This design was run with modified .lib files in place of the original ASAP7 PDK's. Gate delays, capacitances and power were changed (see the excerpt below), so these are not the results of the original ASAP7. The PDK's .lef, .gds and wire RC files are unchanged.

===== src/rtl/yarp_mem_arbiter.sv =====
// Arbitrates an instruction-fetch port and a load/store port onto one shared memory port.
// Optional access timeout is enabled by defining YARP_ARB_TIMEOUT_EN.
module yarp_mem_arbiter #(
  parameter int unsigned TIMEOUT  = 255,
  parameter logic [31:0] ERR_DATA = 32'hDEAD_BEEF
) (
  input  logic        clk,
  input  logic        reset,
  input  logic        instr_mem_req,
  input  logic [31:0] instr_mem_addr,
  output logic        instr_mem_ack,
  output logic [31:0] instr_mem_rd_data,
  input  logic        data_mem_req,
  input  logic [31:0] data_mem_addr,
  input  logic [1:0]  data_mem_byte_en,
  input  logic        data_mem_wr,
  input  logic [31:0] data_mem_wr_data,
  output logic        data_mem_ack,
  output logic [31:0] data_mem_rd_data,
  output logic        mem_req,
  output logic [31:0] mem_addr,
  output logic        mem_wr,
  output logic [1:0]  mem_byte_en,
  output logic [31:0] mem_wr_data,
  input  logic [31:0] mem_rd_data,
  input  logic        mem_ready,
  output logic        arb_err
);

  typedef enum logic [1:0] {
    IDLE      = 2'd0,
    INSTR_ACC = 2'd1,
    DATA_ACC  = 2'd2,
    RESP      = 2'd3
  } state_e;

  localparam logic GRANT_INSTR = 1'b0;
  localparam logic GRANT_DATA  = 1'b1;

  state_e      state_q, state_d;
  logic        last_grant_q, last_grant_d;
  logic        mem_req_q, mem_req_d;
  logic [31:0] mem_addr_q, mem_addr_d;
  logic        mem_wr_q, mem_wr_d;
  logic [1:0]  mem_byte_en_q, mem_byte_en_d;
  logic [31:0] mem_wr_data_q, mem_wr_data_d;
  logic        instr_ack_q, instr_ack_d;
  logic [31:0] instr_rd_q, instr_rd_d;
  logic        data_ack_q, data_ack_d;
  logic [31:0] data_rd_q, data_rd_d;
  logic        arb_err_q, arb_err_d;

  logic grant_instr_c, grant_data_c, in_acc_c, timeout_c, done_c;

  // On contention the requester that was not granted last time wins.
  assign grant_instr_c = instr_mem_req & (~data_mem_req | (last_grant_q == GRANT_DATA));
  assign grant_data_c  = data_mem_req & (~instr_mem_req | (last_grant_q == GRANT_INSTR));
  assign in_acc_c      = (state_q == INSTR_ACC) || (state_q == DATA_ACC);
  assign done_c        = in_acc_c & (mem_ready | timeout_c);

`ifdef YARP_ARB_TIMEOUT_EN
  localparam int unsigned CNT_W = ($clog2(TIMEOUT + 1) > 8) ? $clog2(TIMEOUT + 1) : 8;

  logic [CNT_W-1:0] tmo_cnt_q, tmo_cnt_d;

  // Counts cycles spent waiting for mem_ready in the current access.
  always_comb begin
    tmo_cnt_d = tmo_cnt_q;
    if ((state_q == IDLE) && (grant_instr_c || grant_data_c)) begin
      tmo_cnt_d = '0;
    end else if (in_acc_c) begin
      tmo_cnt_d = tmo_cnt_q + CNT_W'(1);
    end
  end

  always_ff @(posedge clk or posedge reset) begin
    if (reset) tmo_cnt_q <= '0;
    else       tmo_cnt_q <= tmo_cnt_d;
  end

  assign timeout_c = in_acc_c & (tmo_cnt_q == CNT_W'(TIMEOUT - 1));
`else
  logic unused_timeout;
  assign unused_timeout = ^32'(TIMEOUT);
  assign timeout_c      = 1'b0;
`endif

  // State register.
  always_ff @(posedge clk or posedge reset) begin
    if (reset) state_q <= IDLE;
    else       state_q <= state_d;
  end

  // Next-state logic.
  always_comb begin
    state_d = state_q;
    case (state_q)
      IDLE: begin
        if (grant_instr_c)     state_d = INSTR_ACC;
        else if (grant_data_c) state_d = DATA_ACC;
      end
      INSTR_ACC, DATA_ACC: begin
        if (done_c) state_d = RESP;
      end
      RESP:    state_d = IDLE;
      default: state_d = IDLE;
    endcase
  end

  // Output/datapath next values; every output is taken from a register.
  always_comb begin
    last_grant_d  = last_grant_q;
    mem_req_d     = mem_req_q;
    mem_addr_d    = mem_addr_q;
    mem_wr_d      = mem_wr_q;
    mem_byte_en_d = mem_byte_en_q;
    mem_wr_data_d = mem_wr_data_q;
    instr_rd_d    = instr_rd_q;
    data_rd_d     = data_rd_q;
    instr_ack_d   = 1'b0;
    data_ack_d    = 1'b0;
    arb_err_d     = 1'b0;
    case (state_q)
      IDLE: begin
        if (grant_instr_c) begin
          last_grant_d  = GRANT_INSTR;
          mem_req_d     = 1'b1;
          mem_addr_d    = instr_mem_addr;
          mem_wr_d      = 1'b0;
          mem_byte_en_d = 2'b10;
          mem_wr_data_d = 32'h0;
        end else if (grant_data_c) begin
          last_grant_d  = GRANT_DATA;
          mem_req_d     = 1'b1;
          mem_addr_d    = data_mem_addr;
          mem_wr_d      = data_mem_wr;
          mem_byte_en_d = data_mem_byte_en;
          mem_wr_data_d = data_mem_wr_data;
        end
      end
      INSTR_ACC, DATA_ACC: begin
        if (done_c) begin
          mem_req_d = 1'b0;
          arb_err_d = timeout_c & ~mem_ready;
          if (state_q == INSTR_ACC) begin
            instr_ack_d = 1'b1;
            instr_rd_d  = mem_ready ? mem_rd_data : ERR_DATA;
          end else begin
            data_ack_d = 1'b1;
            data_rd_d  = mem_ready ? mem_rd_data : ERR_DATA;
          end
        end
      end
      default: ;
    endcase
  end

  // Output and arbitration registers.
  always_ff @(posedge clk or posedge reset) begin
    if (reset) begin
      last_grant_q  <= GRANT_DATA;
      mem_req_q     <= 1'b0;
      mem_addr_q    <= 32'h0;
      mem_wr_q      <= 1'b0;
      mem_byte_en_q <= 2'b00;
      mem_wr_data_q <= 32'h0;
      instr_ack_q   <= 1'b0;
      instr_rd_q    <= 32'h0;
      data_ack_q    <= 1'b0;
      data_rd_q     <= 32'h0;
      arb_err_q     <= 1'b0;
    end else begin
      last_grant_q  <= last_grant_d;
      mem_req_q     <= mem_req_d;
      mem_addr_q    <= mem_addr_d;
      mem_wr_q      <= mem_wr_d;
      mem_byte_en_q <= mem_byte_en_d;
      mem_wr_data_q <= mem_wr_data_d;
      instr_ack_q   <= instr_ack_d;
      instr_rd_q    <= instr_rd_d;
      data_ack_q    <= data_ack_d;
      data_rd_q     <= data_rd_d;
      arb_err_q     <= arb_err_d;
    end
  end

  assign mem_req           = mem_req_q;
  assign mem_addr          = mem_addr_q;
  assign mem_wr            = mem_wr_q;
  assign mem_byte_en       = mem_byte_en_q;
  assign mem_wr_data       = mem_wr_data_q;
  assign instr_mem_ack     = instr_ack_q;
  assign instr_mem_rd_data = instr_rd_q;
  assign data_mem_ack      = data_ack_q;
  assign data_mem_rd_data  = data_rd_q;
  assign arb_err           = arb_err_q;

endmodule


===== config.mk =====
export PLATFORM = asap7
export DESIGN_NAME = yarp_mem_arbiter
export DESIGN_NICKNAME = d
export VERILOG_FILES = /design/src/rtl/yarp_mem_arbiter.sv
export SDC_FILE = /design/constraint.sdc
export NUM_CORES = 1
export LEC_CHECK = 0
export BUFFER_PORTS_ARGS = -buffer_cell BUFx3_ASAP7_75t_R
export CAP_MARGIN = 20
export CORE_ASPECT_RATIO = 0.6
export CORE_MARGIN = 0.75
export CORE_UTILIZATION = 45
export CORNER = TC
export CTS_CLUSTER_DIAMETER = 8
export DETAILED_ROUTE_END_ITERATION = 8
export GPL_TIMING_DRIVEN = 0
export HOLD_SLACK_MARGIN = 2.0
export PLACE_DENSITY = 0.85
export SETUP_SLACK_MARGIN = 30.0
export SLEW_MARGIN = 20
export SYNTH_ARGS = -nofsm -noshare
export SYNTH_HDL_FRONTEND = slang
export SYNTH_SLANG_ARGS = --single-unit
export TC_NLDM_LIB_FILES = /design/modified/asap7sc7p5t_AO_RVT_TT_nldm_211120.lib /design/modified/asap7sc7p5t_INVBUF_RVT_TT_nldm_220122.lib /design/modified/asap7sc7p5t_OA_RVT_TT_nldm_211120.lib /design/modified/asap7sc7p5t_SIMPLE_RVT_TT_nldm_211120.lib /design/modified/asap7sc7p5t_SEQ_RVT_TT_nldm_220123.lib
export TNS_END_PERCENT = 50

===== constraint.sdc =====
# times in ps, capacitances in fF
create_clock -name clk -period 530 [get_ports clk]
set_clock_uncertainty 20 [all_clocks]
set_input_delay 26.5 -clock clk [delete_from_list [all_inputs] [get_ports clk]]
set_output_delay 26.5 -clock clk [all_outputs]
set_load 2 [all_outputs]

===== asap7_excerpts/config.mk =====
# Some lines of asap7/config.mk
# The design's config.mk overrides what is set with ?=.
export DONT_USE_CELLS          = *x1p*_ASAP7* *xp*_ASAP7*
export DONT_USE_CELLS          += SDF* ICG*
export MIN_ROUTING_LAYER       ?= M2
export MIN_CLK_ROUTING_LAYER   ?= M4
export MAX_ROUTING_LAYER       ?= M7

===== asap7_excerpts/tech.lef =====
# Some lines of asap7/lef/asap7_tech_1x_201209.lef
LAYER M2
  TYPE ROUTING ;
  DIRECTION HORIZONTAL ;
  WIDTH 0.018 ;
  PITCH 0.045 0.036 ;
END M2
LAYER M3
  TYPE ROUTING ;
  DIRECTION VERTICAL ;
  PITCH 0.036 ;
  WIDTH 0.018 ;
END M3
LAYER M4
  TYPE ROUTING ;
  DIRECTION HORIZONTAL ;
  PITCH 0.048 ;
  WIDTH 0.024 ;
END M4
LAYER M5
  TYPE ROUTING ;
  DIRECTION VERTICAL ;
  PITCH 0.048 ;
  WIDTH 0.024 ;
END M5
LAYER M6
  TYPE ROUTING ;
  DIRECTION HORIZONTAL ;
  PITCH 0.064 ;
  WIDTH 0.032 ;
END M6
LAYER M7
  TYPE ROUTING ;
  DIRECTION VERTICAL ;
  PITCH 0.064 ;
  WIDTH 0.032 ;
  TYPE ROUTING ;
  DIRECTION VERTICAL ;
END M7
# Some lines of asap7/lef/asap7sc7p5t_28_R_1x_220121a.lef
SITE asap7sc7p5t
  CLASS CORE ;
  SIZE 0.054 BY 0.270 ;
END asap7sc7p5t

===== asap7_excerpts/setRC.tcl =====
# Some lines of asap7/setRC.tcl
# kohm/um and fF/um, for estimates until the routed wires are extracted.
set_layer_rc -layer M2 -resistance 4.62311E-02 -capacitance 1.84542E-01
set_layer_rc -layer M3 -resistance 3.63251E-02 -capacitance 1.53955E-01
set_layer_rc -layer M4 -resistance 2.03083E-02 -capacitance 1.89434E-01
set_layer_rc -layer M5 -resistance 1.93005E-02 -capacitance 1.71593E-01
set_layer_rc -layer M6 -resistance 1.18619E-02 -capacitance 1.76146E-01
set_layer_rc -layer M7 -resistance 1.25311E-02 -capacitance 1.47030E-01
set_wire_rc -signal -resistance 3.23151E-02 -capacitance 1.73323E-01
set_wire_rc -clock -resistance 5.13971E-02 -capacitance 1.44549E-01

===== asap7_excerpts/modified/cells.lib =====
/* modified .lib (not the original values) */
/* Excerpt of the modified library that the flow read. Cells: for some kinds of gate, the type with
   the most instances after synthesis (run 1). It also covers part of the worst setup path after
   synthesis (run 1). Some of that path's arcs have their delay table, with only the index points
   near the path's slews and loads. Of an arc's conditions, only those that set its delay on the
   path are kept. Further tables are examples, with their first few index points only. All files
   have the units and conditions of the first. Other cells, attributes and tables are omitted. */
/* /design/modified/asap7sc7p5t_AO_RVT_TT_nldm_211120.lib (modified) */
library (asap7sc7p5t_AO_RVT_TT_nldm_211120) {
  delay_model : table_lookup;
  capacitive_load_unit (1,ff);
  leakage_power_unit : "1pW";
  time_unit : "1ps";
  voltage_unit : "1V";
  input_threshold_pct_fall : 50;
  input_threshold_pct_rise : 50;
  nom_voltage : 0.7;
  output_threshold_pct_fall : 50;
  output_threshold_pct_rise : 50;
  slew_lower_threshold_pct_fall : 10;
  slew_lower_threshold_pct_rise : 10;
  slew_upper_threshold_pct_fall : 90;
  slew_upper_threshold_pct_rise : 90;
  lu_table_template (delay_template_7x7_x1) {
    variable_1 : input_net_transition;
    variable_2 : total_output_net_capacitance;
  }
  cell (AO21x1_ASAP7_75t_R) {
    area : 0.08748;
    leakage_power () {
      value : 230.533;
    }
    pin (Y) {
      direction : output;
      function : "(A1 * A2) + (B)";
      timing () {
        related_pin : "A1";
        timing_sense : positive_unate;
        timing_type : combinational;
        cell_rise (delay_template_7x7_x1) {
          index_1 ("5, 10, 20");
          index_2 ("0.72, 1.44, 2.88");
          values ( \
            "8.58254, 10.2671, 13.328", \
            "9.15282, 10.8365, 13.8947", \
            "10.2004, 11.8859, 14.9502" \
          );
        }
      }
    }
    pin (A1) {
      direction : input;
      capacitance : 0.67835;
    }
    pin (A2) {
      direction : input;
      capacitance : 0.695424;
    }
    pin (B) {
      direction : input;
      capacitance : 0.696299;
    }
  }
}
/* /design/modified/asap7sc7p5t_INVBUF_RVT_TT_nldm_220122.lib (modified) */
library (asap7sc7p5t_INVBUF_RVT_TT_nldm_211120) {
  lu_table_template (delay_template_7x7_x1) {
    variable_1 : input_net_transition;
    variable_2 : total_output_net_capacitance;
  }
  power_lut_template (power_template_7x7_x1) {
    variable_1 : input_transition_time;
    variable_2 : total_output_net_capacitance;
  }
  cell (BUFx2_ASAP7_75t_R) {
    area : 0.0729;
    leakage_power () {
      value : 260.574;
    }
    pin (Y) {
      direction : output;
      function : "A";
    }
    pin (A) {
      direction : input;
      capacitance : 0.715934;
    }
  }
  cell (BUFx3_ASAP7_75t_R) {
    area : 0.08748;
    pin (Y) {
      direction : output;
      function : "A";
      timing () {
        related_pin : "A";
        timing_sense : positive_unate;
        timing_type : combinational;
        cell_fall (delay_template_7x7_x1) {
          index_1 ("10, 20, 40");
          index_2 ("5.76, 11.52, 23.04, 46.08");
          values ( \
            "12.1618, 15.4981, 21.8468, 34.3828", \
            "13.9864, 17.2381, 23.5809, 36.1037", \
            "17.209, 20.5576, 26.8407, 39.3421" \
          );
        }
      }
    }
    pin (A) {
      direction : input;
      capacitance : 0.843651;
    }
  }
  cell (BUFx6f_ASAP7_75t_R) {
    area : 0.1458;
    pin (Y) {
      direction : output;
      function : "A";
      timing () {
        related_pin : "A";
        timing_sense : positive_unate;
        timing_type : combinational;
        cell_fall (delay_template_7x7_x1) {
          index_1 ("10, 20, 40");
          index_2 ("2.88, 5.76, 11.52");
          values ( \
            "8.8429, 9.9681, 11.8518", \
            "10.6302, 11.7394, 13.6234", \
            "13.6369, 14.8011, 16.7505" \
          );
        }
      }
    }
    pin (A) {
      direction : input;
      capacitance : 1.61185;
    }
  }
  cell (INVx1_ASAP7_75t_R) {
    area : 0.04374;
    leakage_power () {
      value : 74.1803;
    }
    pin (Y) {
      direction : output;
      function : "!A";
      timing () {
        related_pin : "A";
        timing_sense : negative_unate;
        timing_type : combinational;
        cell_rise (delay_template_7x7_x1) {
          index_1 ("5, 10, 20");
          index_2 ("0.72, 1.44");
          values ( \
            "3.3845, 4.82221", \
            "4.26269, 5.69179", \
            "5.68067, 7.48161" \
          );
        }
      }
      internal_power () {
        related_pin : "A";
        rise_power (power_template_7x7_x1) {
          index_1 ("5, 10, 20");
          index_2 ("0.72, 1.44, 2.88");
          values ( \
            "0.136165, 0.139728, 0.142135", \
            "0.130185, 0.133547, 0.134576", \
            "0.128089, 0.130213, 0.134437" \
          );
        }
      }
    }
    pin (A) {
      direction : input;
      capacitance : 0.929892;
    }
  }
}
/* /design/modified/asap7sc7p5t_OA_RVT_TT_nldm_211120.lib (modified) */
library (asap7sc7p5t_OA_RVT_TT_nldm_211120) {
  lu_table_template (delay_template_7x7_x1) {
    variable_1 : input_net_transition;
    variable_2 : total_output_net_capacitance;
  }
  cell (OA211x2_ASAP7_75t_R) {
    area : 0.11664;
    pin (Y) {
      direction : output;
      function : "(A1 * B * C) + (A2 * B * C)";
      timing () {
        related_pin : "C";
        timing_sense : positive_unate;
        timing_type : combinational;
        when : "(A1 * A2 * B)";
        cell_fall (delay_template_7x7_x1) {
          index_1 ("5, 10, 20");
          index_2 ("1.44, 2.88");
          values ( \
            "22.2035, 24.6364", \
            "23.1887, 25.6358", \
            "25.2624, 27.7069" \
          );
        }
      }
    }
    pin (A1) {
      direction : input;
      capacitance : 0.522258;
    }
    pin (A2) {
      direction : input;
      capacitance : 0.553092;
    }
    pin (B) {
      direction : input;
      capacitance : 0.421379;
    }
    pin (C) {
      direction : input;
      capacitance : 0.432766;
    }
  }
  cell (OA21x2_ASAP7_75t_R) {
    area : 0.10206;
    leakage_power () {
      value : 321.858;
    }
    pin (Y) {
      direction : output;
      function : "(A1 * B) + (A2 * B)";
    }
    pin (A1) {
      direction : input;
      capacitance : 0.593512;
    }
    pin (A2) {
      direction : input;
      capacitance : 0.625833;
    }
    pin (B) {
      direction : input;
      capacitance : 0.61274;
    }
  }
  cell (OA22x2_ASAP7_75t_R) {
    area : 0.1458;
    pin (Y) {
      direction : output;
      function : "(A1 * B1) + (A1 * B2) + (A2 * B1) + (A2 * B2)";
      timing () {
        related_pin : "B2";
        timing_sense : positive_unate;
        timing_type : combinational;
        when : "(A1 * !A2 * !B1)";
        cell_rise (delay_template_7x7_x1) {
          index_1 ("5, 10");
          index_2 ("1.44, 2.88, 5.76");
          values ( \
            "13.149, 15.3677, 19.191", \
            "13.8812, 16.0946, 19.9231" \
          );
        }
      }
    }
    pin (A1) {
      direction : input;
      capacitance : 0.585541;
    }
    pin (A2) {
      direction : input;
      capacitance : 0.626873;
    }
    pin (B1) {
      direction : input;
      capacitance : 0.535163;
    }
    pin (B2) {
      direction : input;
      capacitance : 0.593485;
    }
  }
  cell (OAI21x1_ASAP7_75t_R) {
    area : 0.11664;
    pin (Y) {
      direction : output;
      function : "(!A1 * !A2) + (!B)";
      timing () {
        related_pin : "B";
        timing_sense : negative_unate;
        timing_type : combinational;
        when : "(!A1 * A2)";
        cell_rise (delay_template_7x7_x1) {
          index_1 ("10, 20, 40");
          index_2 ("0.72, 1.44");
          values ( \
            "4.56152, 5.53522", \
            "6.03624, 7.3659", \
            "8.02962, 9.92394" \
          );
        }
      }
    }
    pin (A1) {
      direction : input;
      capacitance : 1.19027;
    }
    pin (A2) {
      direction : input;
      capacitance : 1.01917;
    }
    pin (B) {
      direction : input;
      capacitance : 1.33824;
    }
  }
}
/* /design/modified/asap7sc7p5t_SIMPLE_RVT_TT_nldm_211120.lib (modified) */
library (asap7sc7p5t_SIMPLE_RVT_TT_nldm_211120) {
  lu_table_template (delay_template_7x7_x1) {
    variable_1 : input_net_transition;
    variable_2 : total_output_net_capacitance;
  }
  power_lut_template (power_template_7x7_x1) {
    variable_1 : input_transition_time;
    variable_2 : total_output_net_capacitance;
  }
  cell (AND4x1_ASAP7_75t_R) {
    area : 0.10206;
    leakage_power () {
      value : 110.553;
    }
    pin (Y) {
      direction : output;
      function : "(A * B * C * D)";
      timing () {
        related_pin : "A";
        timing_sense : positive_unate;
        timing_type : combinational;
        cell_rise (delay_template_7x7_x1) {
          index_1 ("5, 10");
          index_2 ("0.72, 1.44");
          values ( \
            "14.7931, 17.1101", \
            "15.4271, 17.764" \
          );
        }
      }
      internal_power () {
        related_pin : "D";
        rise_power (power_template_7x7_x1) {
          index_1 ("5, 10");
          index_2 ("0.72, 1.44, 2.88");
          values ( \
            "0.096592, 0.100012, 0.10448", \
            "0.0935402, 0.0968648, 0.101259" \
          );
        }
      }
    }
    pin (A) {
      direction : input;
      capacitance : 0.838414;
    }
    pin (B) {
      direction : input;
      capacitance : 0.779055;
    }
    pin (C) {
      direction : input;
      capacitance : 0.774519;
    }
    pin (D) {
      direction : input;
      capacitance : 0.800568;
    }
  }
  cell (NAND2x1_ASAP7_75t_R) {
    area : 0.08748;
    leakage_power () {
      value : 165.136;
    }
    pin (Y) {
      direction : output;
      function : "(!A) + (!B)";
      timing () {
        related_pin : "A";
        timing_sense : negative_unate;
        timing_type : combinational;
        cell_rise (delay_template_7x7_x1) {
          index_1 ("5, 10");
          index_2 ("0.72, 1.44");
          values ( \
            "8.09414, 10.4062", \
            "9.43215, 11.8201" \
          );
        }
      }
    }
    pin (A) {
      direction : input;
      capacitance : 1.11891;
    }
    pin (B) {
      direction : input;
      capacitance : 1.11907;
    }
  }
  cell (NOR2x1_ASAP7_75t_R) {
    area : 0.08748;
    leakage_power () {
      value : 164.126;
    }
    pin (Y) {
      direction : output;
      function : "(!A * !B)";
      timing () {
        related_pin : "A";
        timing_sense : negative_unate;
        timing_type : combinational;
        cell_rise (delay_template_7x7_x1) {
          index_1 ("5, 10, 20");
          index_2 ("0.72, 1.44");
          values ( \
            "5.60268, 7.29635", \
            "6.51035, 8.2174", \
            "7.95149, 9.85099" \
          );
        }
      }
    }
    pin (A) {
      direction : input;
      capacitance : 1.44196;
    }
    pin (B) {
      direction : input;
      capacitance : 1.46474;
    }
  }
  cell (OR3x2_ASAP7_75t_R) {
    area : 0.10206;
    leakage_power () {
      value : 160.665;
    }
    pin (Y) {
      direction : output;
      function : "(A) + (B) + (C)";
      timing () {
        related_pin : "A";
        timing_sense : positive_unate;
        timing_type : combinational;
        cell_rise (delay_template_7x7_x1) {
          index_1 ("5, 10");
          index_2 ("1.44, 2.88, 5.76");
          values ( \
            "13.9603, 16.9148, 22.3411", \
            "15.5659, 18.5144, 23.9425" \
          );
        }
      }
    }
    pin (A) {
      direction : input;
      capacitance : 0.727496;
    }
    pin (B) {
      direction : input;
      capacitance : 0.677868;
    }
    pin (C) {
      direction : input;
      capacitance : 0.713978;
    }
  }
  cell (TIEHIx1_ASAP7_75t_R) {
    area : 0.04374;
    leakage_power () {
      value : 1.2451;
    }
    pin (H) {
      direction : output;
      function : "1";
    }
  }
  cell (XOR2x2_ASAP7_75t_R) {
    area : 0.16038;
    leakage_power () {
      value : 337.406;
    }
    pin (Y) {
      direction : output;
      function : "(A * !B) + (!A * B)";
      timing () {
        related_pin : "A";
        timing_sense : positive_unate;
        timing_type : combinational;
        when : "!B";
        cell_rise (delay_template_7x7_x1) {
          index_1 ("5, 10");
          index_2 ("1.44, 2.88, 5.76");
          values ( \
            "18.3659, 21.4806, 26.8188", \
            "19.3276, 22.4403, 27.7784" \
          );
        }
      }
    }
    pin (A) {
      direction : input;
      capacitance : 1.25234;
    }
    pin (B) {
      direction : input;
      capacitance : 1.32196;
    }
  }
}
/* /design/modified/asap7sc7p5t_SEQ_RVT_TT_nldm_220123.lib (modified) */
library (asap7sc7p5t_SEQ_RVT_TT_nldm_220123) {
  lu_table_template (delay_template_7x7) {
    variable_1 : input_net_transition;
    variable_2 : total_output_net_capacitance;
  }
  power_lut_template (passive_power_template_7x1) {
    variable_1 : input_transition_time;
  }
  cell (DFFASRHQNx1_ASAP7_75t_R) {
    area : 0.37908;
    leakage_power () {
      value : 366.465;
    }
    pin (QN) {
      direction : output;
      function : "IQN";
      timing () {
        related_pin : "CLK";
        timing_sense : non_unate;
        timing_type : rising_edge;
        cell_fall (delay_template_7x7) {
          index_1 ("5, 10");
          index_2 ("0.72, 1.44, 2.88, 5.76");
          values ( \
            "49.1773, 54.645, 63.1831, 75.8066", \
            "50.7861, 56.2664, 64.8087, 77.432" \
          );
        }
      }
    }
    pin (CLK) {
      direction : input;
      capacitance : 0.675833;
      internal_power () {
        when : "(!D * !RESETN * !SETN * !QN)";
        rise_power (passive_power_template_7x1) {
          index_1 ("5, 10, 20");
          values ( \
            "0.328427, 0.324853, 0.31885" \
          );
        }
      }
    }
    pin (D) {
      direction : input;
      capacitance : 0.820051;
    }
    pin (RESETN) {
      direction : input;
      capacitance : 1.08009;
    }
    pin (SETN) {
      direction : input;
      capacitance : 1.576;
    }
    ff (IQN,IQNN) {
      clear : "!SETN";
      clocked_on : "CLK";
      next_state : "!D";
      preset : "!RESETN";
    }
  }
}

(results with the modified .lib)
-- Word level (Yosys, flattened, before mapping)
Cells that the tools add are included.
- bitwise logic cells: 9
- mux-type cells: 24
- equal/unequal tests: 5
- reduce and logical (&&, ||, !) cells: 10
- operators by type and width (operator ; number):
    $mux 32 ; 5
    $mux 1 ; 12
    $mux 2 ; 5
    $reduce_and 3->1 ; 3
    $pmux 2 s3 ; 1
    $eq 2x2->1 const B ; 2
    $not 1->1 ; 4
    $reduce_and 2->1 ; 2
    $reduce_bool 2->1 ; 2
    $and 1x1->1 ; 3
    $ne 3x3->1 const B ; 1
    $eq 2x1->1 const B ; 1
    $logic_not 2->1 ; 1
    $ne 2x2->1 const B ; 1
    $or 1x1->1 ; 2
    $pmux 1 s2 ; 1
    $reduce_or 2->1 ; 1
    $logic_or 1x1->1 ; 1
- logic and storage cells: 59
- input port bits: 136
- register bits after elaboration: 137

-- Depth between registers and ports, before layout
Gate-level depths: netlist (run 1).
- word-level depth: 6
- depth in mapped cells: 6
- mapped depth without buffers: 4

-- Worst setup path after synthesis (run 1)
Ideal clock, no wire load.
- path type: flip-flop to flip-flop
- start: reg state_q[0]
- end: reg mem_addr_q[10] (netlist: mem_addr[10])
- clock period less this slack: 180.0 ps
- data arrival time: 142.8 ps
- cell stages (with the launch flop): 7
- required time: 492.8 ps
- path slack: 350.0 ps
- setup time: 17.2 ps
- cell sequence: DFFASRHQNx1 > BUFx6f > OA211x2 > BUFx3 > BUFx3 > OAI21x1 > OA22x2
- cells in the longest elaborated chain, start to end: 2
- ends and longest elaborated chain (element ; line ; text):
    from (decl) ; 40 ; state_e state_q, state_d;
    from (signal assigned) ; 91 ; else state_q <= state_d;
    $logic_not 2->1 ; 123 ; case (state_q)
    $reduce_and 2->1 (no source line) ; - ;
    to (signal assigned) ; 175 ; mem_addr_q <= mem_addr_d;
    to (decl) ; 43 ; logic [31:0] mem_addr_q, mem_addr_d;
Every way passes these cells.
A chain may end at the register's enable or synchronous reset.

-- Final worst setup path (run 1)
- start: reg state_q[1]
- end: reg mem_byte_en_q[1] (netlist: mem_byte_en[1])
- cells in the longest elaborated chain, start to end: 2
- ends and longest elaborated chain (element ; line ; text):
    $logic_not 2->1 ; 123 ;
    $reduce_and 2->1 (no source line) ; - ;
    to (signal assigned) ; 177 ; mem_byte_en_q <= mem_byte_en_d;
    to (decl) ; 45 ; logic [1:0] mem_byte_en_q, mem_byte_en_d;
Every way passes these cells.

-- The excerpt's cells in the synthesized netlist (run 1)
- cells by type (library cell ; number ; total area (µm²)):
    INVx1 ; 138 ; 6.036
    DFFASRHQNx1 ; 137 ; 51.934
    AO21x1 ; 65 ; 5.686
    AND4x1 ; 64 ; 6.532
    BUFx2 ; 45 ; 3.280
    OA21x2 ; 33 ; 3.368
    NAND2x1 ; 33 ; 2.887
    OA22x2 ; 32 ; 4.666
    OAI21x1 ; 32 ; 3.732
    BUFx6f ; 6 ; 0.875
    OR3x2 ; 5 ; 0.510
    BUFx3 ; 4 ; 0.350
    XOR2x2 ; 1 ; 0.160
    OA211x2 ; 1 ; 0.117
    NOR2x1 ; 1 ; 0.087
    TIEHIx1 ; 1 ; 0.044
    types not in the excerpt (11) ; 46 ; 5.934
    total ; 644 ; 96.199

-- Worst setup path after synthesis (run 1), arc by arc
Ideal clock, no wire load.
- path type: flip-flop to flip-flop
- clock arrival at the launching flip-flop: 0.0 ps
- arc by arc (library cell ; pins ; transitions ; input transition (ps) ; output load (fF) ; cell delay (ps)):
    DFFASRHQNx1 ; CLK -> QN ; rise -> fall ; 0.0 ; 1.61 ; 54.0
    BUFx6f ; A -> Y ; fall -> fall ; 27.3 ; 10.33 ; 14.4
    OA211x2 ; C -> Y ; fall -> fall ; 8.4 ; 2.21 ; 24.2
    BUFx3 ; A -> Y ; fall -> fall ; 10.9 ; 10.03 ; 14.8
    BUFx3 ; A -> Y ; fall -> fall ; 13.4 ; 13.38 ; 17.1
    OAI21x1 ; B -> Y ; fall -> rise ; 17.0 ; 0.59 ; 5.4
    OA22x2 ; B2 -> Y ; rise -> rise ; 9.8 ; 0.82 ; 12.9
- data arrival time: 142.8 ps
- required time: 492.8 ps
- path slack: 350.0 ps

(results with the modified .lib)
==> results of run 1 <==
==> cells in the final DEF (no fill, tap or decap), types with 2 or more instances in the layout <==
master         n
OAI21x1       32
AO21x1        65
BUFx2        561
AO22x1         7
INVx2          8
INVx4          2
BUFx6f         6
TIEHIx1      137
BUFx4f         2
BUFx10        16
OA22x2        32
BUFx3        272
OR3x2          5
INVx3          3
INVx1        137
AND2x2         3
AND4x1        64
DFFASRHQNx1  137
AO22x2        27
BUFx24         2
NAND2x1       33
OA21x2        33
==> critical path, cell delays in order, from the launching register on <==
cell         delay [ps]
DFFASRHQNx1          56
BUFx6f               14
INVx3                 6
OR3x2                49
BUFx6f               17
AOI22x1               8
BUFx2                10
==> cells by family (layout without fill, tap and decap cells) <==
kind of cell / Yosys count / count (layout)
other cells: 2 / 138
xor+xnor: 1 / 1
buf+inv: 197 / 1011
flops: 137 / 137
simple gates: 108 / 108
compound gates: 199 / 199
==> power by group <==
part           leakage [nW]  total (mW)  internal [mW]  switching [mW]
registers              29.7       0.711          0.635          0.0764
clock network          11.3       0.413          0.246           0.167
logic                   194        1.57          0.927           0.644
==> worst min-delay path by stage <==
stage,end,depth (start not counted),startpoint,slack (ps)
after floorplan,mem_byte_en[1],2,data_mem_byte_en[1],5
after global placement,mem_byte_en[1],3,data_mem_byte_en[1],13
after detailed placement,mem_addr[27],2,reset,12
after CTS,data_mem_rd_data[14],3,mem_rd_data[14],-26
after global routing,mem_addr[19],5,instr_mem_addr[19],-11
final,mem_addr[31],5,instr_mem_addr[31],-8
==> registers in the layout (all words and copies together), names as in the netlist <==
name,flops
last_grant_q,1
mem_wr,1
data_mem_rd_data,32
mem_wr_data,32
mem_byte_en,2
state_q,2
mem_addr,32
data_mem_ack,1
instr_mem_rd_data,32
mem_req,1
instr_mem_ack,1
==> area by class of cell <==
type | instances | area share, %
inverters | 142 | 3.72
plain buffers | 55 | 2.64
repair buffers | 784 | 36.2
multi-input cells | 308 | 19.5
flip-flops and latches | 137 | 30.4
well taps | 82 | 1.40
clock buffers | 21 | 2.19
tie cells | 138 | 3.54
clock inverters | 9 | 0.359
==> routing by layer <==
layer / wire length [um] / GRT usage [%] / vias up
M4: 768 / 7.70 / 238
M5: 183 / 4.19 / 6
M2: 1070 / 31.4 / 5752
M1: - / - / 3883
M3: 1970 / 28.9 / 1471
M6: 2 / 0 / 2
M7: 1 / 0 / -
==> impl_metrics.py, run 1 <==
metrics = {
    "yosys": {
        "synth-seq-cells": 137,
        "netlist_top_cells_count": "INVx1, DFFASRHQNx1, AO21x1",
        "synth_cell_types": 27,
        "netlist_area_um2": 96.2,
        "synthXorXnorAreaFrac_pct": 0.167,
        "yosysWarnings": 1,
        "synthTopCellsByArea": "DFFASRHQNx1, AND4x1, INVx1",
        "synth_top_area_share_pct": 54.0,
        "async_flop_share_pct": 100,
        "yosys.area.top_type": "DFFASRHQNx1",
        "synth_compound_area_share_pct": 23.6,
        "seq_area_frac_synth_pct": 54.0,
        "synth_comb_area_leader": "compound AO/OA/AOI/OAI gates",
        "synthAdderAreaFrac_pct": 0,
        "synth-simple-area-share_pct": 10.9,
        "yosysMostFrequentCell": "INVx1",
        "synth_top_flop_cell": "DFFASRHQNx1",
        "synth_cells": 644,
        "syn_avg_cell_area_um2": 0.149,
    },
    "setup_path": {
        "timing.rr.end": "mem_byte_en[1]",
        "crit_start": "state_q[1]",
        "r2r_slack_ps": 324,
        "r2r_cells": 6,
        "critPathArrivalTime_ps": 214,
        "crit_end": "mem_byte_en[1]",
        "endpoint_kind": "flip-flop",
        "r2r_start": "state_q[1]",
        "cp.required_ps": 537,
        "path_max_fanout": 10,
        "worst_setup_path_start_kind": "flip-flop",
        "path_class": "flip-flop to flip-flop",
    },
    "floorplanning": {
        "core_um2": 209,
        "start_util_pct": 46.1,
        "pin_count": 271,
        "rows": 41,
        "die_w_um": 20.4,
        "die_h_um": 12.8,
        "die_area_um2": 261,
    },
    "clock_network": {
        "cts_buffers": 17,
        "clock_latency_ps": 45,
        "clkTransAtPathRegs_ps": 10,
        "htreeDepth": 4,
        "clockBufferDepth": 2,
        "cts-resized-gates": 0,
        "cts_setup_buffers": 0,
        "hold_buffers": 234,
        "root_buffer": "BUFx4",
        "cts.sinks": 137,
        "cts_tree": "built",
    },
    "sta": {
        "fin_tns_setup_ps": 0,
        "worst_pin_slew_ps": 130,
        "slew_headroom_pct": 59.4,
        "finalHoldViolCount": 43,
        "rsz0062_at_grt": "false",
        "fin_crit_sh_pct": 39.0,
        "fmax_mhz": 4840,
        "slew_violations": 0,
        "fin_crit_ps": 206,
        "fin_ws_ps": 324,
        "setup_viol": 0,
        "timing.hold.ws_ps": -8.45,
    },
    "worst_hold_path": {
        "hold_path.class": "primary input to flip-flop",
    },
    "grt": {
        "grt_pass1_wl_mm": 4.75,
        "overflow": 0,
        "grt_max_degree": 55,
        "grt_pass1_vias": 9047,
        "gr-usage-all-layers_pct": 14.6,
    },
    "routing": {
        "via_count": 11400,
        "drt-initial-drc-count": 366,
        "via_per_inst": 6.77,
        "wl_per_cell_um": 2.38,
        "ant_nets": 0,
        "drc": 0,
        "routed_wl_mm": 3.99,
        "first_pass_iters": 4,
    },
    "finish": {
        "diodes": 0,
        "seqCellArea_um2": 51.9,
        "final_util_pct": 81.8,
        "drive_gt1_share_pct": 61.3,
        "syn_to_final_growth_pct": 77.5,
        "nFillCells": 678,
        "multi_input_comb_area_um2": 33.4,
        "stdcell_count": 1676,
        "num-nets-final": 1719,
        "final_area_um2": 171,
    },
    "power": {
        "p_leak_nw": 235,
        "ir_drop_mv": 7.09,
        "powerDensity_nw_per_um2": 15800,
        "power.total_mw": 2.70,
    },
    "run_status": {
        "status": "finished, violations left",
        "violations": "hold timing",
    },
    "placed_design": {
        "port_buffers": 268,
        "dp_cells": 1132,
        "gp_congestion": 0.592,
        "pre_cts_ws_ps": 339,
        "dpl.hpwl_mm": 1.92,
        "placed_area_um2": 129,
    },
    "job": {
        "maxCapViolations": 0,
    },
}
Power figures use the tool's default switching activity.
==> run 2: changes to the inputs <==
Settings changed: PLACE_DENSITY 0.85 to 0.87.
Clock period 530 ps to 180 ps, I/O delays scaled along.
(results with the modified .lib)
==> run 2 against run 1 <==
The run ends with hold timing, setup timing unresolved. Hold slack lost 25 ps. Clock-buffer cell count shrank 3. First-iteration DRC count shrank 23%. Final cell count grew 2.2%. Die area is the same. Clock power grew to 3.1 times the previous value.
==> impl_metrics.py, run 2 (synthesis gave the netlist of run 1 again) <==
metrics = {
    "clock_network": {
        "clock_latency_ps": 45,
        "cts.sinks": 137,
        "htreeDepth": 4,
        "clockBufferDepth": 2,
        "cts_buffers": 17,
        "cts_tree": "built",
        "clkTransAtPathRegs_ps": 9,
        "root_buffer": "BUFx4",
    },
    "sta": {
        "fmax_mhz": 5460,
        "rsz0062_at_grt": "true",
        "fin_ws_ps": -3.07,
        "worst_pin_slew_ps": 147,
        "timing.hold.ws_ps": -33.7,
        "slew_headroom_pct": 54.1,
        "fin_crit_sh_pct": 102,
        "fin_tns_setup_ps": -52.3,
        "fin_crit_ps": 183,
        "finalHoldViolCount": 63,
        "setup_viol": 35,
        "slew_violations": 0,
    },
    "power": {
        "powerDensity_nw_per_um2": 43300,
        "power_switching_mw": 2.62,
        "combinationalPowerShare_pct": 55.9,
        "p_clk_share_pct": 16.8,
        "power_switching_share_pct": 34.2,
        "p_leak_nw": 250,
        "p_int_mw": 5.04,
        "p_seq_share_pct": 27.3,
        "ir_drop_mv": 18.4,
    },
    "routing": {
        "routed_wl_mm": 4.15,
        "wl_per_cell_um": 2.42,
        "via_count": 11700,
        "via_per_inst": 6.85,
        "drt-initial-drc-count": 281,
        "first_pass_iters": 4,
        "drc": 0,
        "ant_nets": 0,
    },
    "setup_path": {
        "endpoint_kind": "flip-flop",
        "path_max_fanout": 10,
        "path_class": "flip-flop to flip-flop",
        "cp.required_ps": 187,
        "r2r_slack_ps": -3,
        "worst_setup_path_start_kind": "flip-flop",
        "critPathArrivalTime_ps": 190,
    },
    "floorplanning": {
        "die_w_um": 20.4,
        "rows": 41,
        "die_h_um": 12.8,
        "pin_count": 271,
        "core_um2": 209,
        "die_area_um2": 261,
        "start_util_pct": 46.1,
    },
    "finish": {
        "drive_gt1_share_pct": 62.6,
        "final_util_pct": 84.9,
        "syn_to_final_growth_pct": 84.2,
        "diodes": 0,
        "most-common-layout-cells": "BUFx2, BUFx3, INVx1, DFFASRHQNx1, TIEHIx1",
        "mostFrequentLayoutCell": "BUFx2",
        "num-nets-final": 1754,
    },
    "placed_design": {
        "gp_congestion": 0.584,
        "dpl.hpwl_mm": 1.89,
        "pre_cts_ws_ps": -7.91,
        "port_buffers": 268,
    },
    "grt": {
        "gr-usage-all-layers_pct": 14.3,
        "grt_pass1_vias": 9011,
        "overflow": 0,
        "grt_max_degree": 53,
        "grt_pass1_wl_mm": 4.71,
    },
    "run_status": {
        "violations": "hold timing, setup timing",
        "status": "finished, violations left",
    },
    "job": {
        "maxCapViolations": 0,
    },
    "worst_hold_path": {
        "hold_path.class": "primary input to flip-flop",
    },
}
[run 2: path summary, 6_finish.rpt]
check / to / cells after the start / startpoint
worst min-delay path: mem_addr[2] / 4 / instr_mem_addr[2]
worst max-delay path: mem_addr[15] / 6 / state_q[0]
worst min register to register: data_mem_rd_data[16] / 2 / data_mem_rd_data[16]
min in group asynchronous: mem_addr[9] / 8 / reset
worst max register to register: mem_addr[15] / 6 / state_q[0]
max in group asynchronous: mem_wr_data[11] / 9 / reset
[run 2: worst max-delay path, cell delays in order, from the launching register on]
cell         delay [ps]
DFFASRHQNx1          54
BUFx8                17
OA211x2              26
BUFx6f               12
BUFx6f               12
OAI21x1               6
OA22x2               15
[run 2: power by group through the flow]
| stage | sequential [mW] | clock (mW) | combinational [mW] |
|---|---|---|---|
| global route | 2.10 | 1.31 | 4.36 |
| global placement | 2.06 | 0 | 3.46 |
| CTS | 2.05 | 1.27 | 3.80 |
| finish | 2.09 | 1.29 | 4.29 |
| floorplan | 2.05 | 0 | 2.14 |
| detailed placement | 2.07 | 0 | 3.49 |
[run 2: routing by layer]
metal | track usage (%) | up-vias | wire, um
M6 | 0 | 0 | 0
M7 | 0 | - | 0
M3 | 28.8 | 1526 | 2080
M4 | 6.24 | 255 | 720
M2 | 31.9 | 6004 | 1130
M1 | - | 3955 | -
M5 | 3.71 | 2 | 217
[run 2: area by class of cell]
type	instances	area, um2
buffer	55	5.98
clock buffer	18	3.44
clock inverter	14	2.16
fill	657	31.5
inverter	142	6.40
multi-input combinational	308	33.5
sequential	137	51.9
tap	82	2.39
tie	138	6.04
timing repair buffer	819	65.4
[run 2: repair_timing]
item	4_1_cts	5_1_grt
setup buffers	14	7
hold buffers	237	286
pin swaps	4	28
hold endpoints to repair	274	136
setup endpoints to repair	138	214
gates resized for setup	19	36
gates cloned	3	2
[run 2: per-stage QoR]
stage | std cells | cell area [um2] | power, mW
floorplan | 780 | 102 | 4.19
global placement | 1130 | 128 | 5.52
detailed placement | 1132 | 129 | 5.56
CTS | 1418 | 154 | 7.12
global route | 1713 | 177 | 7.77
finish | 1713 | 177 | 7.66
==> run 3: changes to the inputs <==
Settings changed: REMOVE_ABC_BUFFERS from default to 1.
(results with the modified .lib)
==> run 3 against run 2 <==
The run still ends with hold timing, setup timing unresolved. Total power grew 2.4%. Sequential share of layout area grew 0.094 points. Maximum frequency decreased by 16%. Worst setup slack worse by 35 ps. Core utilization fell by 0.27 points. Critical path depth up 1. Sequential power about the same. Global-route usage rose by 1.4 points. Routed wire length increased by 4.1%. Largest cell class unchanged.
==> impl_metrics.py, run 3 (synthesis gave the netlist of run 1 again) <==
metrics = {
    "run_status": {
        "status": "finished, violations left",
        "violations": "hold timing, setup timing",
    },
    "sta": {
        "fin_crit_sh_pct": 121,
        "fin_ws_ps": -37.9,
        "slew_headroom_pct": 44.9,
        "rsz0062_at_grt": "true",
        "fmax_mhz": 4590,
        "setup_viol": 137,
        "finalHoldViolCount": 63,
        "timing.hold.ws_ps": -34.3,
        "fin_crit_ps": 218,
        "slew_violations": 0,
        "worst_pin_slew_ps": 176,
    },
    "routing": {
        "first_pass_iters": 4,
        "m2_length_mm": 1.10,
        "wl_m3_mm": 2.26,
        "drc": 0,
        "wl_per_cell_um": 2.53,
        "via_count": 11800,
        "drt-initial-drc-count": 336,
        "routed_wl_mm": 4.32,
        "ant_nets": 0,
        "via_per_inst": 6.89,
        "wl_m4_um": 684,
    },
    "finish": {
        "final_util_pct": 84.6,
        "num-nets-final": 1748,
        "mostFrequentLayoutCell": "BUFx2",
        "seqCellArea_um2": 51.9,
        "multi_input_comb_area_um2": 34.5,
        "stdcell_count": 1706,
        "drive_gt1_share_pct": 62.4,
        "syn_to_final_growth_pct": 83.6,
        "diodes": 0,
        "most-common-layout-cells": "BUFx2, BUFx3, INVx1, DFFASRHQNx1, TIEHIx1",
        "nFillCells": 738,
    },
    "floorplanning": {
        "start_util_pct": 46.1,
        "die_h_um": 12.8,
        "rows": 41,
        "die_w_um": 20.4,
        "pin_count": 271,
        "die_area_um2": 261,
        "core_um2": 209,
    },
    "clock_network": {
        "htreeDepth": 4,
        "clock_latency_ps": 46,
        "cts_tree": "built",
        "cts.sinks": 137,
        "clkTransAtPathRegs_ps": 12,
        "clockBufferDepth": 2,
        "root_buffer": "BUFx4",
        "cts_buffers": 17,
    },
    "setup_path": {
        "critPathArrivalTime_ps": 235,
        "path_max_fanout": 19,
        "endpoint_kind": "flip-flop",
        "worst_setup_path_start_kind": "flip-flop",
        "cp.required_ps": 197,
        "path_class": "flip-flop to flip-flop",
    },
    "grt": {
        "grt_pass1_vias": 9544,
        "gr-usage-all-layers_pct": 15.7,
        "grt_pass1_wl_mm": 5.09,
        "grt_max_degree": 67,
        "overflow": 0,
    },
    "power": {
        "powerDensity_nw_per_um2": 44400,
        "p_leak_nw": 248,
        "ir_drop_mv": 21.2,
    },
    "placed_design": {
        "port_buffers": 269,
        "dpl.hpwl_mm": 1.74,
        "gp_congestion": 0.561,
        "dp_cells": 1084,
    },
    "worst_hold_path": {
        "hold_path.class": "primary input to flip-flop",
    },
    "job": {
        "maxCapViolations": 0,
    },
}
## run 3: final cells by class
type	instances	area share, %
clock inverter	12	0.520
sequential	137	29.4
tap	82	1.35
tie	138	3.42
multi-input combinational	316	19.6
timing repair buffer	856	39.8
timing repair inverter	4	0.198
inverter	142	3.72
clock buffer	19	2.04
## run 3: report_power, final
part / switching (mW) / leakage [nW] / total, mW / internal, mW
clock: 0.527 / 11.6 / 1.25 / 0.718
sequential: 0.219 / 29.7 / 2.09 / 1.87
combinational: 1.91 / 206 / 4.51 / 2.60
total: 2.65 / 248 / 7.84 / 5.19
## run 3: critical path, stage by stage (launching register included)
cell and delay [ps]:
DFFASRHQNx1 59, BUFx3 14, BUFx12f 9, INVx11 4, OR3x4 54, BUFx3 12, BUFx6f 8, AO22x2 15
## run 3: metrics by stage
step	power (mW)	area, um2	hold slack [ps]	setup TNS, ps	setup slack, ps
2_1_floorplan	3.94	97.6	-12.6	-39889	-224
3_3_place_gp	4.91	124	-4.64	-56109	-294
3_5_place_dp	5.41	125	-4.55	-16311	-170
4_1_cts	7.29	153	-41.5	-2065	-25.4
5_1_grt	7.96	177	-35.8	-2990	-38.2
6_report	7.84	177	-34.3	-2595	-37.9
## run 3: path summary, 6_finish.rpt
path	startpoint	end	slack [ps]	depth (start not counted)
worst max-delay path	state_q[1]	mem_wr_data[14]	-38	7
worst min-delay path	instr_mem_addr[15]	mem_addr[15]	-34	4
worst max register to register	state_q[1]	mem_wr_data[14]	-38	7
worst min register to register	last_grant_q	last_grant_q	33	2
max in group asynchronous	reset	instr_mem_rd_data[16]	60	10
min in group asynchronous	reset	mem_addr[18]	14	11
## run 3: routing by layer
metal  up-vias  GRT usage [%]  part of all wire (%)
M6           0              0                 0.093
M2        6025           33.8                    26
M7           -              0                     0
M5           2           5.07                   6.3
M3        1456           32.4                    52
M4         311           6.21                    16
M1        3960              -                     -
## run 3: repair_timing
action / CTS / global route
endpoints found under the setup margin: 139 / 230
cloned: 13 / 6
hold endpoints to repair: 224 / 114
pin swaps: 20 / 22
setup buffers: 37 / 12
gates resized for setup: 37 / 23
hold buffers: 236 / 287
